==> config.mk <==
export PLATFORM = ihp-sg13g2
export DESIGN_NAME = vc_frame_scheduler_flat
export DESIGN_NICKNAME = d
export VERILOG_FILES = /design/src/rtl/vc_frame_scheduler_pkg.sv /design/src/rtl/vc_frame_scheduler_if.sv /design/src/rtl/vc_frame_scheduler_rr_pick.sv /design/src/rtl/vc_frame_scheduler.sv /design/src/flat_wrapper.sv
export SDC_FILE = /design/constraint.sdc
export NUM_CORES = 1
export LEC_CHECK = 0
export BUFFER_PORTS_ARGS = -buffer_cell sg13g2_buf_2
export CORE_MARGIN = 35
export CORE_UTILIZATION = 45
export DETAILED_ROUTE_END_ITERATION = 8
export MAX_ROUTING_LAYER = Metal4
export PLACE_DENSITY = 0.66
export SYNTH_ARGS = -nofsm -noshare
export SYNTH_HDL_FRONTEND = slang
export SYNTH_SLANG_ARGS = --single-unit
==> constraint.sdc <==
create_clock -name clk_i -period 2.1 [get_ports clk_i]
set_input_delay 0.21 -clock clk_i [delete_from_list [all_inputs] [get_ports clk_i]]
set_output_delay 0.21 -clock clk_i [all_outputs]
set_load 0.05 [all_outputs]
==> src/rtl/vc_frame_scheduler_pkg.sv <==
// Shared types and defaults for the per-TX-port virtual-channel frame scheduler.
package vc_frame_scheduler_pkg;

  typedef enum logic [1:0] {
    IDLE,
    XFER,
    IFG
  } sched_state_e;

  localparam int C_DEFAULT_NUM_VC      = 3;
  localparam int C_DEFAULT_IFG_CYCLES  = 12;
  localparam int C_DEFAULT_STALL_LIMIT = 64;

endpackage

==> src/rtl/vc_frame_scheduler_if.sv <==
// Queue-side bundle between one TX port scheduler and its VC queues / data mux.
interface vc_frame_scheduler_if #(
  parameter int P_NUM_VC = 3
);

  localparam int SEL_W = $clog2(P_NUM_VC);

  logic                enable_i;
  logic [P_NUM_VC-1:0] vc_empty_i;
  logic [P_NUM_VC-1:0] vc_eof_i;
  logic [P_NUM_VC-1:0] vc_read_o;
  logic [SEL_W-1:0]    sel_o;
  logic                tx_ctrl_o;
  logic                busy_o;
  logic                abort_o;

  modport master (
    output enable_i, vc_empty_i, vc_eof_i,
    input  vc_read_o, sel_o, tx_ctrl_o, busy_o, abort_o
  );

  modport slave (
    input  enable_i, vc_empty_i, vc_eof_i,
    output vc_read_o, sel_o, tx_ctrl_o, busy_o, abort_o
  );

endinterface

==> src/rtl/vc_frame_scheduler_rr_pick.sv <==
// Rotate-priority picker: first requester strictly after last_i, wrapping to index 0.
module vc_frame_scheduler_rr_pick #(
  parameter  int P_WIDTH = 3,
  localparam int IDX_W   = $clog2(P_WIDTH)
) (
  input  logic [P_WIDTH-1:0] req_i,
  input  logic [IDX_W-1:0]   last_i,
  output logic [P_WIDTH-1:0] onehot_o,
  output logic [IDX_W-1:0]   idx_o,
  output logic               valid_o
);

  logic             hit_hi;
  logic             hit_lo;
  logic [IDX_W-1:0] idx_hi;
  logic [IDX_W-1:0] idx_lo;

  always_comb begin
    // NOTE: every signal written here gets a default first, so no path can infer a latch.
    hit_hi = 1'b0;
    hit_lo = 1'b0;
    idx_hi = '0;
    idx_lo = '0;
    // Descending scan: the lowest index in each half is the one left standing.
    for (int i = P_WIDTH - 1; i >= 0; i--) begin
      if (req_i[i]) begin
        if (IDX_W'(i) > last_i) begin
          hit_hi = 1'b1;
          idx_hi = IDX_W'(i);
        end else begin
          hit_lo = 1'b1;
          idx_lo = IDX_W'(i);
        end
      end
    end
    valid_o  = hit_hi | hit_lo;
    idx_o    = hit_hi ? idx_hi : idx_lo;
    onehot_o = valid_o ? (P_WIDTH'(1) << idx_o) : '0;
  end

endmodule

==> src/rtl/vc_frame_scheduler.sv <==
// Per-TX-port frame scheduler: round-robin grant held for a whole frame, forced
// inter-frame gap, and abort of frames whose queue starves mid-frame.
module vc_frame_scheduler
  import vc_frame_scheduler_pkg::*;
#(
  parameter int P_NUM_VC      = C_DEFAULT_NUM_VC,
  parameter int P_IFG_CYCLES  = C_DEFAULT_IFG_CYCLES,
  parameter int P_STALL_LIMIT = C_DEFAULT_STALL_LIMIT
) (
  input logic                 clk_i,
  input logic                 rst_i,
  vc_frame_scheduler_if.slave bus
);

  localparam int SEL_W   = $clog2(P_NUM_VC);
  localparam int IFG_W   = $clog2(P_IFG_CYCLES + 1);
  localparam int STALL_W = $clog2(P_STALL_LIMIT + 1);

  sched_state_e        state_q, state_d;
  logic [P_NUM_VC-1:0] gnt_q, gnt_d;
  logic [SEL_W-1:0]    sel_q, sel_d;
  logic [SEL_W-1:0]    last_q, last_d;
  logic [IFG_W-1:0]    ifg_cnt_q, ifg_cnt_d;
  logic [STALL_W-1:0]  stall_cnt_q, stall_cnt_d;

  logic [P_NUM_VC-1:0] req;
  logic [P_NUM_VC-1:0] pick_onehot;
  logic [SEL_W-1:0]    pick_idx;
  logic                pick_valid;
  logic                arb_now;
  logic [P_NUM_VC-1:0] vc_read;
  logic                abort;

  assign req = ~bus.vc_empty_i & {P_NUM_VC{bus.enable_i}};

  // One picker serves both the IDLE decision and the last IFG cycle.
  vc_frame_scheduler_rr_pick #(
    .P_WIDTH (P_NUM_VC)
  ) u_rr_pick (
    .req_i    (req),
    .last_i   (last_q),
    .onehot_o (pick_onehot),
    .idx_o    (pick_idx),
    .valid_o  (pick_valid)
  );

  always_ff @(posedge clk_i) begin
    // NOTE: sequential state uses non-blocking assignments only, so every register samples pre-edge values.
    if (rst_i) begin
      state_q     <= IDLE;
      gnt_q       <= '0;
      sel_q       <= '0;
      last_q      <= SEL_W'(P_NUM_VC - 1);
      ifg_cnt_q   <= '0;
      stall_cnt_q <= '0;
    end else begin
      state_q     <= state_d;
      gnt_q       <= gnt_d;
      sel_q       <= sel_d;
      last_q      <= last_d;
      ifg_cnt_q   <= ifg_cnt_d;
      stall_cnt_q <= stall_cnt_d;
    end
  end

  always_comb begin
    state_d     = state_q;
    gnt_d       = gnt_q;
    sel_d       = sel_q;
    last_d      = last_q;
    ifg_cnt_d   = ifg_cnt_q;
    stall_cnt_d = stall_cnt_q;
    vc_read     = '0;
    abort       = 1'b0;
    arb_now     = 1'b0;

    unique case (state_q)
      IDLE: arb_now = 1'b1;
      XFER: begin
        // Read strobe comes straight from the FWFT empty flag: no added latency.
        vc_read = gnt_q & ~bus.vc_empty_i;
        if (|vc_read) begin
          stall_cnt_d = '0;
          if (bus.vc_eof_i[sel_q]) begin
            state_d   = IFG;
            gnt_d     = '0;
            ifg_cnt_d = IFG_W'(P_IFG_CYCLES - 1);
          end
        end else if (stall_cnt_q == STALL_W'(P_STALL_LIMIT - 1)) begin
          abort       = 1'b1;
          stall_cnt_d = '0;
          state_d     = IFG;
          gnt_d       = '0;
          ifg_cnt_d   = IFG_W'(P_IFG_CYCLES - 1);
        end else begin
          stall_cnt_d = stall_cnt_q + STALL_W'(1);
        end
      end
      IFG: begin
        if (ifg_cnt_q == '0) arb_now = 1'b1;
        else                 ifg_cnt_d = ifg_cnt_q - IFG_W'(1);
      end
      default: state_d = IDLE;
    endcase

    if (arb_now) begin
      state_d = pick_valid ? XFER : IDLE;
      if (pick_valid) begin
        gnt_d  = pick_onehot;
        sel_d  = pick_idx;
        last_d = pick_idx;
      end
    end
  end

  assign bus.vc_read_o = vc_read;
  assign bus.tx_ctrl_o = |vc_read;
  assign bus.sel_o     = sel_q;
  assign bus.busy_o    = (state_q != IDLE);
  assign bus.abort_o   = abort;

  a_read_onehot0 : assert property (@(posedge clk_i) disable iff (rst_i)
    $onehot0(bus.vc_read_o));
  a_no_read_empty : assert property (@(posedge clk_i) disable iff (rst_i)
    (bus.vc_read_o & bus.vc_empty_i) == '0);

endmodule

==> src/flat_wrapper.sv <==
// flat-port wrapper written by rule: the top's interface ports become plain ports
module vc_frame_scheduler_flat import vc_frame_scheduler_pkg::*;
#(
  parameter int P_NUM_VC      = C_DEFAULT_NUM_VC,
  parameter int P_IFG_CYCLES  = C_DEFAULT_IFG_CYCLES,
  parameter int P_STALL_LIMIT = C_DEFAULT_STALL_LIMIT
)
  (clk_i, rst_i, bus_enable_i, bus_vc_empty_i, bus_vc_eof_i, bus_vc_read_o, bus_sel_o, bus_tx_ctrl_o, bus_busy_o, bus_abort_o);
  vc_frame_scheduler_if #(.P_NUM_VC(P_NUM_VC)) bus_i ();
  input logic clk_i;
  input logic rst_i;
  input wire logic [$bits(bus_i.enable_i)-1:0] bus_enable_i;
  input wire logic [$bits(bus_i.vc_empty_i)-1:0] bus_vc_empty_i;
  input wire logic [$bits(bus_i.vc_eof_i)-1:0] bus_vc_eof_i;
  output wire logic [$bits(bus_i.vc_read_o)-1:0] bus_vc_read_o;
  output wire logic [$bits(bus_i.sel_o)-1:0] bus_sel_o;
  output wire logic [$bits(bus_i.tx_ctrl_o)-1:0] bus_tx_ctrl_o;
  output wire logic [$bits(bus_i.busy_o)-1:0] bus_busy_o;
  output wire logic [$bits(bus_i.abort_o)-1:0] bus_abort_o;
  assign bus_i.enable_i = bus_enable_i;
  assign bus_i.vc_empty_i = bus_vc_empty_i;
  assign bus_i.vc_eof_i = bus_vc_eof_i;
  assign bus_vc_read_o = bus_i.vc_read_o;
  assign bus_sel_o = bus_i.sel_o;
  assign bus_tx_ctrl_o = bus_i.tx_ctrl_o;
  assign bus_busy_o = bus_i.busy_o;
  assign bus_abort_o = bus_i.abort_o;
  vc_frame_scheduler #(.P_NUM_VC(P_NUM_VC), .P_IFG_CYCLES(P_IFG_CYCLES), .P_STALL_LIMIT(P_STALL_LIMIT)) u_core (.clk_i(clk_i), .rst_i(rst_i), .bus(bus_i));
endmodule
* After elaboration in Yosys (flattened, before gate mapping) *
Cells that the tools add are included.

cells by class
  magnitude comparators = 3
  shifts and indexed selects = 1
  reductions and logical operators = 10
  eq/ne operators = 9
  $add $sub $neg = 2
  bitwise operators = 4
  multiplexer cells = 46

operators with widths
  cell                 number
  $mux 2               14
  $mux 3               7
  $mux 4               4
  $mux 1               15
  $mux 7               2
  $pmux 4 s2           1
  $add 7x1->7 const B  1
  $eq 7x6->1 const B   1
  $and 3x3->3          2
  $reduce_or 3->1      2
  $logic_not 4->1      1
  $ne 4x1->1 const B   1
  $ne 4x3->1 const B   1
  $pmux 2 s2           1
  $reduce_and 4->1     1
  $reduce_bool 2->1    2
  $sub 4x1->4 const B  1
  $lt 2x3->1 const B   1
  $ne 3x1->1 const B   1
  $ne 3x3->1 const B   1
  $not 3->3            1
  $reduce_and 3->1     1
  $shl 1x2->3 const A  1
  $bmux 1 s2           1
  other kinds (11)     11

storage, ports and cells
  register bits = 20
  word-level logic and storage cells = 81
  bits of input ports = 9
  output and inout bits = 8

* Logic depth before layout (Yosys ltp) *
Gate-level depths: netlist of run 1.

  depth after elaboration = 10
  depth in mapped cells = 6
  gate-level depth less buffers = 5

* Modules after synthesis *
A second synthesis of run 1 with hierarchy kept.

unflattened totals
  cells, all modules = 129
  area, all modules = 1992.2 um^2

by module, submodules not included
  module                      cells an instance  times used  area each (um^2)  sequential area each (um^2)
  vc_frame_scheduler          115                1           1868.8            930.8
  vc_frame_scheduler_rr_pick  14                 1           123.4             0.0

* Least setup slack after synthesis of run 1 *
OpenSTA, ideal clock, no wires.

  path type = input port to flip-flop
  from = input port bus_vc_empty_i[0]
  to = register u_core.ifg_cnt_q[2]
  required time = 1.981 ns
  stages on the path = 5
  slack = 0.519 ns
  setup time = 0.119 ns
  buffers on the path = 0
  arrival time = 1.461 ns
  cells stage by stage = nand2b_2 -> nand3_1 -> nor4_1 -> o21ai_1 -> a21o_1

between the ends
  cells in the longest elaborated chain, start to end = 5
  elaborated cells between the ends (all ways) = 8
  classes of those cells = 2 x eq/ne; 2 x mux; 2 x bitwise; 2 x reduce/logical

RTL lines
  item                                                             line                      text
  start: declaration                                               flat_wrapper.sv:13        input wire logic [$bits(bus_i.vc_empty_i)-1:0] bus_vc_empty_i;
  $not 3->3 (*)                                                    vc_frame_scheduler.sv:81  vc_read = gnt_q & ~bus.vc_empty_i;
  $and 3x3->3 (*)                                                  vc_frame_scheduler.sv:81
  $reduce_or 3->1 (*)                                              vc_frame_scheduler.sv:82  if (|vc_read) begin
  $ne 3x3->1 (no source line) (tied with other cells)              -
  $reduce_and 4->1 (no source line) or $pmux 4 s2 (tied branches)  -
  end signal: assignment                                           vc_frame_scheduler.sv:61  ifg_cnt_q <= ifg_cnt_d;
  end: declaration                                                 vc_frame_scheduler.sv:23  logic [IFG_W-1:0] ifg_cnt_q, ifg_cnt_d;

Every way passes the cells marked *; elsewhere a longest branch is shown, timed or not.
A chain may end at the register's enable or synchronous reset.

* Worst setup path after layout of run 1 *
  from = register u_core.stall_cnt_q[0]
  to = output port bus_abort_o

between the ends
  cells in the longest elaborated chain, start to end = 4

RTL lines
  item                      line                      text
  start: declaration        vc_frame_scheduler.sv:24  logic [STALL_W-1:0] stall_cnt_q, stall_cnt_d;
  start signal: assignment  vc_frame_scheduler.sv:62  stall_cnt_q <= stall_cnt_d;
  $eq 7x6->1                vc_frame_scheduler.sv:89  end else if (stall_cnt_q == STALL_W'(P_STALL_LIMIT - 1)) begin
  $mux 1                    vc_frame_scheduler.sv:89
  $mux 1                    vc_frame_scheduler.sv:82
  $mux 1                    vc_frame_scheduler.sv:77  unique case (state_q)
  end: declaration          flat_wrapper.sv:19        output wire logic [$bits(bus_i.abort_o)-1:0] bus_abort_o;

No other way between the ends.

==> impl_metrics.yaml, run 1 <==
status:
  status: "finished, final reports clean"
clock_tree:
  cts_hold_buf: 0
  clk_latency_ps: 190
  ctsLongestPathBuffers: 2
  cts_tree: "built"
  clockRootBuffer: "buf_2"
  cts_setup_buffers: 0
  cts.sinks: 19
  h-tree-depth: 2
  clk_pin_slew_worst_paths_ps: 60
  cts-resized-gates: 0
  cts_buffers: 5
timing:
  setup_viol: 0
  whs_ps: 181
  fmax_mhz: 803
  setup_slack_ps: 855
  drv_fanout: 0
  slew_viol_final: 0
  relSlewSlack: 0.860
  post-route-period-util: 0.593
  worst_pin_slew_ps: 352
  hold_viol: 0
  fin_tns_setup_ps: 0
  rsz0062_at_grt: "no"
  fin_worst_skew_ps: 7.35
  period_minus_slack_ps: 1250
global_route:
  gr-total-overflow: 0
  antenna_found_initial: 0
  grt_max_degree: 9
  grt_usage: 0.0385
  grt_pass1_vias: 848
  grt_first_pass_wirelength_um: 5450
worst_setup_path:
  path_max_fanout: 5
  reg2reg_from: "u_core.stall_cnt_q[0]$_SDFFE_PP0P_"
  timing.critical_path.from: "u_core.stall_cnt_q[0]$_SDFFE_PP0P_"
  cp.required_ps: 1890
  crit_arrival_ps: 1040
  start_kind: "register"
  path_class: "reg2out"
  end_kind: "output pin"
finish:
  drive_above_1_share: 0.194
  diodes: 0
  syn2layout_area_growth_pct: 15.7
  fin_cells: 160
  nNetsFinal: 170
  nFillCells: 235
  utilization: 0.570
pwr:
  internal_power_mw: 0.579
  p_sw_mw: 0.132
  power.leakage_nw: 112
  ir_worst_vdd_v: 0.00215
  seq_power_share: 0.719
  combPwrFrac: 0.103
  swShare: 0.185
  p_clk_frac: 0.178
  power_density_nw_per_um2: 316
routing:
  drc: 0
  vias: 879
  routed_wl_um: 3630
  antenna_left: 0
  first_pass_iters: 4
  wire_per_inst_um: 22.7
  drt_iter0_markers: 48
  vias_per_cell: 5.49
yosys:
  syn_inst: 121
  syn_area_sq_um: 1950
  synth_seq_area_share: 0.479
  yosys_warnings: 1
  ys_seq_elements: 19
  synth_cell_type_count: 33
  synthFlopType: "dfrbpq_1"
  synth_area_per_cell_sq_um: 16.1
place:
  hpwl_um: 2920
  place_congestion: 0.587
  portBuffers: 16
  dp_cells: 154
  place_ws_ps: 919
hold_path:
  min_from: "rst_i"
  hold_class: "in2reg"
floorplan:
  die_h_um: 136
  tapCellCount: 0
  core_area_sq_um: 3950
  ioPinCount: 17
  dieArea_sq_um: 18400
  die_w_um: 136
  start_util: 0.493
  placementRows: 16
run:
  cap_violations: 0
cell families (layout without fill, tap and decap cells):
group                  count (synthesis)  in the layout  synth area share
AND/OR/NAND/NOR                       61             61             0.296
other                                  1             19           0.00373
flip-flops                            19             19             0.479
multiplexers                           2              2            0.0187
XOR/XNOR                               7              7            0.0522
AO/OA/AOI/OAI                         21             21             0.113
buffers and inverters                 10             31            0.0382
metal layers:
layer   vias to the layer above  GRT usage  wire, um
Metal1                      489          -         -
Metal2                      370     0.0757      2150
Metal3                       20     0.0396      1390
Metal4                        0          0        92
Metal5                        -          -         0
worst paths after layout:
check | end | slack (ps) | depth (start not counted)
worst max-delay path | bus_abort_o | 850 | 3
worst min-delay path | u_core.ifg_cnt_q[3]$_SDFFE_PP0P_ | 180 | 2
worst max register to register | u_core.ifg_cnt_q[1]$_SDFFE_PP0P_ | 970 | 5
worst min register to register | u_core.stall_cnt_q[6]$_SDFFE_PP0P_ | 290 | 2
synth_stat cells, drive strengths merged (3+ instances only):
library cell / n / area, sq um
nor2b: 5 / 45.4
nand3: 7 / 63.5
nor3: 5 / 59.9
xor2: 4 / 58.1
xnor2: 3 / 43.5
or4: 4 / 61.7
nor2: 17 / 127
o21ai: 7 / 63.5
a21oi: 9 / 92.5
inv: 7 / 38.1
nand2b: 4 / 47.2
nand2: 10 / 72.6
dfrbpq: 19 / 931
cell usage in the layout, fill, tap and decap left out, types with 2 or more instances in the layout:
master and instances:
buf_2 21, a221oi_1 2, nor2_1 16, or4_1 2
tiehi 19, nand3_1 7, inv_1 8, or4_2 2
nor3_1 3, nor3_2 2, nor2b_1 5, a21oi_1 7
buf_1 2, a21oi_2 2, nand2_1 10, xor2_1 4
dfrbpq_1 19, xnor2_1 3, nand4_1 2, nand2b_2 2
nand2b_1 2, a22oi_1 2, mux2_1 2, or2_1 2
o21ai_1 7
through the flow:
| stage | instance area [sq um] | power, mW |
|---|---|---|
| after floorplan | 2080 | 0.572 |
| after global placement | 2200 | 0.590 |
| after detailed placement | 2200 | 0.593 |
| after CTS | 2250 | 0.717 |
| after global routing | 2250 | 0.739 |
| final | 2250 | 0.711 |
sequential cells by signal (all words and copies together), names as in the netlist:
name,count
u_core.ifg_cnt_q,4
u_core.last_q,2
u_core.state_q,2
u_core.stall_cnt_q,7
u_core.gnt_q,3
u_core.bus.sel_o,1
power by group through the flow:
stage / Clock, mW / Combinational [mW] / Sequential [mW]
floorplan: 0 / 0.0537 / 0.519
global placement: 0 / 0.0710 / 0.519
detailed placement: 0 / 0.0732 / 0.520
CTS: 0.132 / 0.0735 / 0.511
global route: 0.147 / 0.0803 / 0.511
finish: 0.127 / 0.0731 / 0.512
worst max-delay path: stages (launching register included):
cell and delay (ps):
dfrbpq_1 240, nand4_1 190, nor4_1 200, buf_2 210
final cells by class:
cell class,count,area [sq um],share of cell area
Clock inverter,1,5.44,0.00242
Tie cell,19,138,0.0613
Inverter,7,38.1,0.0169
Multi-Input combinational cell,91,933,0.415
Timing Repair Buffer,18,160,0.0710
Sequential cell,19,931,0.414
Clock buffer,5,45.4,0.0202
Note: power is estimated with default switching activity, not from simulation.
==> run 2, diff against run 1 <==
==> constraint.sdc (replaced) <==
create_clock -name clk_i -period 1.3 [get_ports clk_i]
set_input_delay 0.13 -clock clk_i [delete_from_list [all_inputs] [get_ports clk_i]]
set_output_delay 0.13 -clock clk_i [all_outputs]
set_load 0.05 [all_outputs]
==> run 2 against run 1 <==
  * Cell count up 0.63%
  * Wire length fell by 2.1%
  * Sequential power up 62%
  * Design area grew 1.0%
  * Die area did not move
  * Clock power rose by 64%
  * Core utilization rose by 0.60 points
  * Power up 62%
  * Critical path depth up 1
  * Clock skew increased by 3.7 ps
  * Combinational power grew 63%
  * Worst setup slack lost 700 ps
  * Highest routed layer unchanged
==> impl_metrics.yaml, run 2 (same netlist as run 1, synthesis figures left out) <==
finish:
  final_cell_mix: "buf_2, dfrbpq_1, tiehi"
  fin_cells: 161
  multi_input_area_sq_um: 949
  final_common_cell: "buf_2"
  diodes: 0
  area.sequential_sq_um: 931
  largest_register_ffs: 7
  largest-register: "u_core.stall_cnt_q"
  syn2layout_area_growth_pct: 16.9
  nFillCells: 221
  utilization: 0.576
  largestRegisters: "u_core.stall_cnt_q x7, u_core.ifg_cnt_q x4, u_core.gnt_q x3"
  nNetsFinal: 171
  drive_above_1_share: 0.205
  postLayoutCellArea_sq_um: 2270
global_route:
  grt_pass1_vias: 921
  gr-total-overflow: 0
  antenna_found_initial: 0
  grt_usage: 0.0388
  grt_first_pass_wirelength_um: 5560
  grt_max_degree: 8
pwr:
  power_density_nw_per_um2: 507
  swShare: 0.188
  seq_power_share: 0.717
  combPwrFrac: 0.103
  p_sw_mw: 0.217
  power.leakage_nw: 113
  internal_power_mw: 0.936
  ir_worst_vdd_v: 0.00229
  p_clk_frac: 0.180
floorplan:
  dieArea_sq_um: 18400
  die_w_um: 136
  start_util: 0.493
  core_area_sq_um: 3950
  ioPinCount: 17
  placementRows: 16
  die_h_um: 136
  tapCellCount: 0
place:
  portBuffers: 16
  hpwl_um: 2880
  place_congestion: 0.580
  place_area_sq_um: 2220
  dp_cells: 155
clock_tree:
  cts_buffers: 5
  cts.sinks: 19
  clk_latency_ps: 200
  clk_pin_slew_worst_paths_ps: 70
  clockRootBuffer: "buf_2"
  cts_tree: "built"
  h-tree-depth: 2
  ctsLongestPathBuffers: 2
  cts_setup_buffers: 0
worst_setup_path:
  timing.critical_path.from: "u_core.gnt_q[0]$_SDFF_PP0_"
  worst_r2r_path_depth: 5
  crit_arrival_ps: 1020
  cp.required_ps: 1170
  r2r_setup_slack_ps: 180
  path_class: "reg2out"
  start_kind: "register"
  end_kind: "output pin"
  r2r_end: "u_core.gnt_q[1]$_SDFF_PP0_"
  path_max_fanout: 3
  crit_end: "bus_abort_o"
  reg2reg_from: "u_core.ifg_cnt_q[0]$_SDFFE_PP0P_"
timing:
  fin_worst_skew_ps: 11.1
  worst_pin_slew_ps: 353
  rsz0062_at_grt: "no"
  drv_fanout: 0
  whs_ps: 82.1
  relSlewSlack: 0.859
  fin_tns_setup_ps: 0
  post-route-period-util: 0.882
  period_minus_slack_ps: 1150
  fmax_mhz: 872
  slew_viol_final: 0
  hold_viol: 0
  setup_viol: 0
hold_path:
  hold_class: "in2reg"
routing:
  vias: 876
  wire_per_inst_um: 22.1
  vias_per_cell: 5.44
  routed_wl_um: 3550
  antenna_left: 0
  drc: 0
  first_pass_iters: 4
  drt_iter0_markers: 40
status:
  status: "finished, final reports clean"
run:
  cap_violations: 0
-- run 2: critical path, stage by stage, from the launching register on --
cell      delay, ps
dfrbpq_1        200
nand2b_2         40
nand3_1         160
nor4_2          210
buf_2           200
-- run 2: worst min-delay path by stage --
| stage | startpoint | endpoint | cells past startpoint |
|---|---|---|---|
| after CTS | rst_i | u_core.gnt_q[0]$_SDFF_PP0_ | 2 |
| after detailed placement | u_core.stall_cnt_q[6]$_SDFFE_PP0P_ | u_core.stall_cnt_q[6]$_SDFFE_PP0P_ | 2 |
| after global placement | u_core.stall_cnt_q[6]$_SDFFE_PP0P_ | u_core.stall_cnt_q[6]$_SDFFE_PP0P_ | 2 |
| after global routing | rst_i | u_core.gnt_q[0]$_SDFF_PP0_ | 2 |
| after floorplan | rst_i | u_core.last_q[1]$_SDFFE_PP1P_ | 2 |
| final | rst_i | u_core.gnt_q[0]$_SDFF_PP0_ | 2 |
-- run 2: layout make-up --
type,instances,share of cell area
multi-input cells,91,0.417
flip-flops and latches,19,0.409
repair buffers,19,0.0734
tie cells,19,0.0607
clock buffers,5,0.0200
inverters,7,0.0168
clock inverters,1,0.00239
-- run 2: power groups by stage --
| stage | logic (mW) | registers, mW | clock network (mW) |
|---|---|---|---|
| global route | 0.131 | 0.827 | 0.237 |
| floorplan | 0.0873 | 0.838 | 0 |
| detailed placement | 0.118 | 0.840 | 0 |
| global placement | 0.116 | 0.839 | 0 |
| CTS | 0.118 | 0.825 | 0.217 |
| finish | 0.119 | 0.827 | 0.208 |
-- run 2: metrics by stage --
stage | worst slack, ps | power (mW)
floorplan | 109 | 0.925
global placement | 211 | 0.955
detailed placement | 205 | 0.958
CTS | 73.7 | 1.16
global route | 51.8 | 1.19
finish | 153 | 1.15
-- run 2: layer usage --
metal / wire length (um) / vias to the layer above / part of all wire / GRT usage
Metal4: 14 / 0 / 0.0039 / 0
Metal2: 2160 / 380 / 0.61 / 0.0727
Metal5: 0 / - / 0 / -
Metal3: 1380 / 4 / 0.39 / 0.0427
Metal1: - / 492 / - / -
-- run 2: repair_timing --
item | in CTS | in global routing
hold buffers | 0 | 0
gates resized for setup | 0 | 1
setup endpoints to repair | 0 | 1
==> run 3, diff against run 2 <==
--- a/config.mk
+++ b/config.mk
@@ -6,11 +6,13 @@
 export NUM_CORES = 1
 export LEC_CHECK = 0
 export BUFFER_PORTS_ARGS = -buffer_cell sg13g2_buf_2
+export CELL_PAD_IN_SITES_DETAIL_PLACEMENT = 1
+export CELL_PAD_IN_SITES_GLOBAL_PLACEMENT = 2
 export CORE_MARGIN = 35
-export CORE_UTILIZATION = 45
+export CORE_UTILIZATION = 37
 export DETAILED_ROUTE_END_ITERATION = 8
 export MAX_ROUTING_LAYER = Metal4
-export PLACE_DENSITY = 0.66
+export PLACE_DENSITY_LB_ADDON = 0.1
 export SYNTH_ARGS = -nofsm -noshare
 export SYNTH_HDL_FRONTEND = slang
 export SYNTH_SLANG_ARGS = --single-unit
==> run 3 against run 2 <==
  * Sequential cell count unchanged
  * Critical path depth decreased by 1
  * Wire length rose by 7.0%
  * Largest cell class unchanged
  * Design area increased by 1.3%
  * Largest power group unchanged
==> impl_metrics.yaml, run 3 (same netlist as run 1, synthesis figures left out) <==
clock_tree:
  cts_buffers: 5
  cts-resized-gates: 0
  clockRootBuffer: "buf_4"
  cts_hold_buf: 0
  cts_setup_buffers: 0
  cts.sinks: 19
  clk_pin_slew_worst_paths_ps: 40
  h-tree-depth: 2
  clk_latency_ps: 190
  cts_tree: "built"
  ctsLongestPathBuffers: 2
routing:
  wire_per_inst_um: 23.5
  wl_metal2_um: 2220
  antenna_left: 0
  wl_metal3_um: 1580
  drc: 0
  vias_per_cell: 5.55
  wl_metal4_um: 0
  vias: 899
  drt_iter0_markers: 45
  routed_wl_um: 3800
  first_pass_iters: 3
finish:
  largest_register_ffs: 7
  diodes: 0
  final_cell_mix: "dfrbpq_1, tiehi, nor2_1, buf_2, nand2_1"
  syn2layout_area_growth_pct: 18.4
  nNetsFinal: 172
  largest-register: "u_core.stall_cnt_q"
  largestRegisters: "u_core.stall_cnt_q x7, u_core.ifg_cnt_q x4, u_core.gnt_q x3"
  postLayoutCellArea_sq_um: 2300
  nFillCells: 361
  drive_above_1_share: 0.198
global_route:
  grt_first_pass_wirelength_um: 6130
  gr-total-overflow: 0
  grt_pass1_vias: 1004
  grt_usage: 0.0372
  grt_max_degree: 9
  antenna_found_initial: 0
timing:
  drv_fanout: 0
  fmax_mhz: 831
  relSlewSlack: 0.910
  rsz0062_at_grt: "no"
  fin_worst_skew_ps: 3.96
  fin_tns_setup_ps: 0
  worst_pin_slew_ps: 225
  period_minus_slack_ps: 1200
  hold_viol: 0
  post-route-period-util: 0.926
  slew_viol_final: 0
  setup_viol: 0
worst_setup_path:
  worst_r2r_path_depth: 5
  path_class: "reg2out"
  cp.required_ps: 1170
  reg2reg_from: "u_core.ifg_cnt_q[0]$_SDFFE_PP0P_"
  r2r_setup_slack_ps: 190
  crit_arrival_ps: 1070
  end_kind: "output pin"
  timing.critical_path.from: "u_core.state_q[1]$_SDFFE_PP0P_"
  path_max_fanout: 6
  r2r_end: "u_core.gnt_q[0]$_SDFF_PP0_"
  crit_end: "bus_abort_o"
  start_kind: "register"
floorplan:
  start_util: 0.397
  placementRows: 18
  tapCellCount: 0
  dieArea_sq_um: 20300
  ioPinCount: 17
  core_area_sq_um: 4900
  die_h_um: 143
  die_w_um: 143
run:
  cap_violations: 0
place:
  place_area_sq_um: 2220
  portBuffers: 16
  place_congestion: 0.580
  hpwl_um: 3100
status:
  status: "finished, final reports clean"
hold_path:
  hold_class: "in2reg"
  min_from: "rst_i"
pwr:
  ir_worst_vdd_v: 0.00328
  power_density_nw_per_um2: 535
  power.leakage_nw: 153
-- run 3: area by class of cell --
type	instances	area, sq um	area share
multi-input cells	91	943	0.410
flip-flops and latches	19	931	0.404
repair buffers	20	174	0.0757
tie cells	19	138	0.0599
clock buffers	5	72.6	0.0315
inverters	7	38.1	0.0165
clock inverters	1	5.44	0.00236
-- run 3: how the worst min path moves through the flow --
stage	cells after the start	to	slack, ps
after floorplan	2	u_core.last_q[1]$_SDFFE_PP1P_	240
after global placement	2	u_core.stall_cnt_q[6]$_SDFFE_PP0P_	270
after detailed placement	2	u_core.stall_cnt_q[6]$_SDFFE_PP0P_	270
after CTS	2	u_core.ifg_cnt_q[3]$_SDFFE_PP0P_	110
after global routing	2	u_core.ifg_cnt_q[3]$_SDFFE_PP0P_	110
final	2	u_core.ifg_cnt_q[3]$_SDFFE_PP0P_	110
-- run 3: per-stage QoR --
stage	total power, mW	hold WS [ps]	util	instances	worst slack [ps]
CTS	1.24	110	0.470	162	59.9
global placement	0.958	270	0.454	156	193
detailed placement	0.960	269	0.454	156	189
floorplan	0.925	244	-	139	109
global route	1.27	114	0.470	162	4.65
finish	1.23	113	0.470	162	96.4
-- run 3: where the power goes --
part           switching (mW)  total (mW)  internal, mW
Sequential             0.0149       0.830         0.815
Clock                   0.139       0.282         0.144
Combinational          0.0736       0.120        0.0460
Total                   0.227        1.23          1.01
-- run 3: critical path, stage by stage, from the launching register on --
cell and delay, ps:
dfrbpq_1 220, nand2b_1 230, nor4_2 240, buf_2 200
-- run 3: per-layer routing --
| metal | track usage | share of wire | vias to the layer above |
|---|---|---|---|
| Metal5 | - | 0 | - |
| Metal4 | 0 | 0 | 0 |
| Metal3 | 0.0417 | 0.42 | 0 |
| Metal2 | 0.0686 | 0.58 | 407 |
| Metal1 | - | - | 492 |
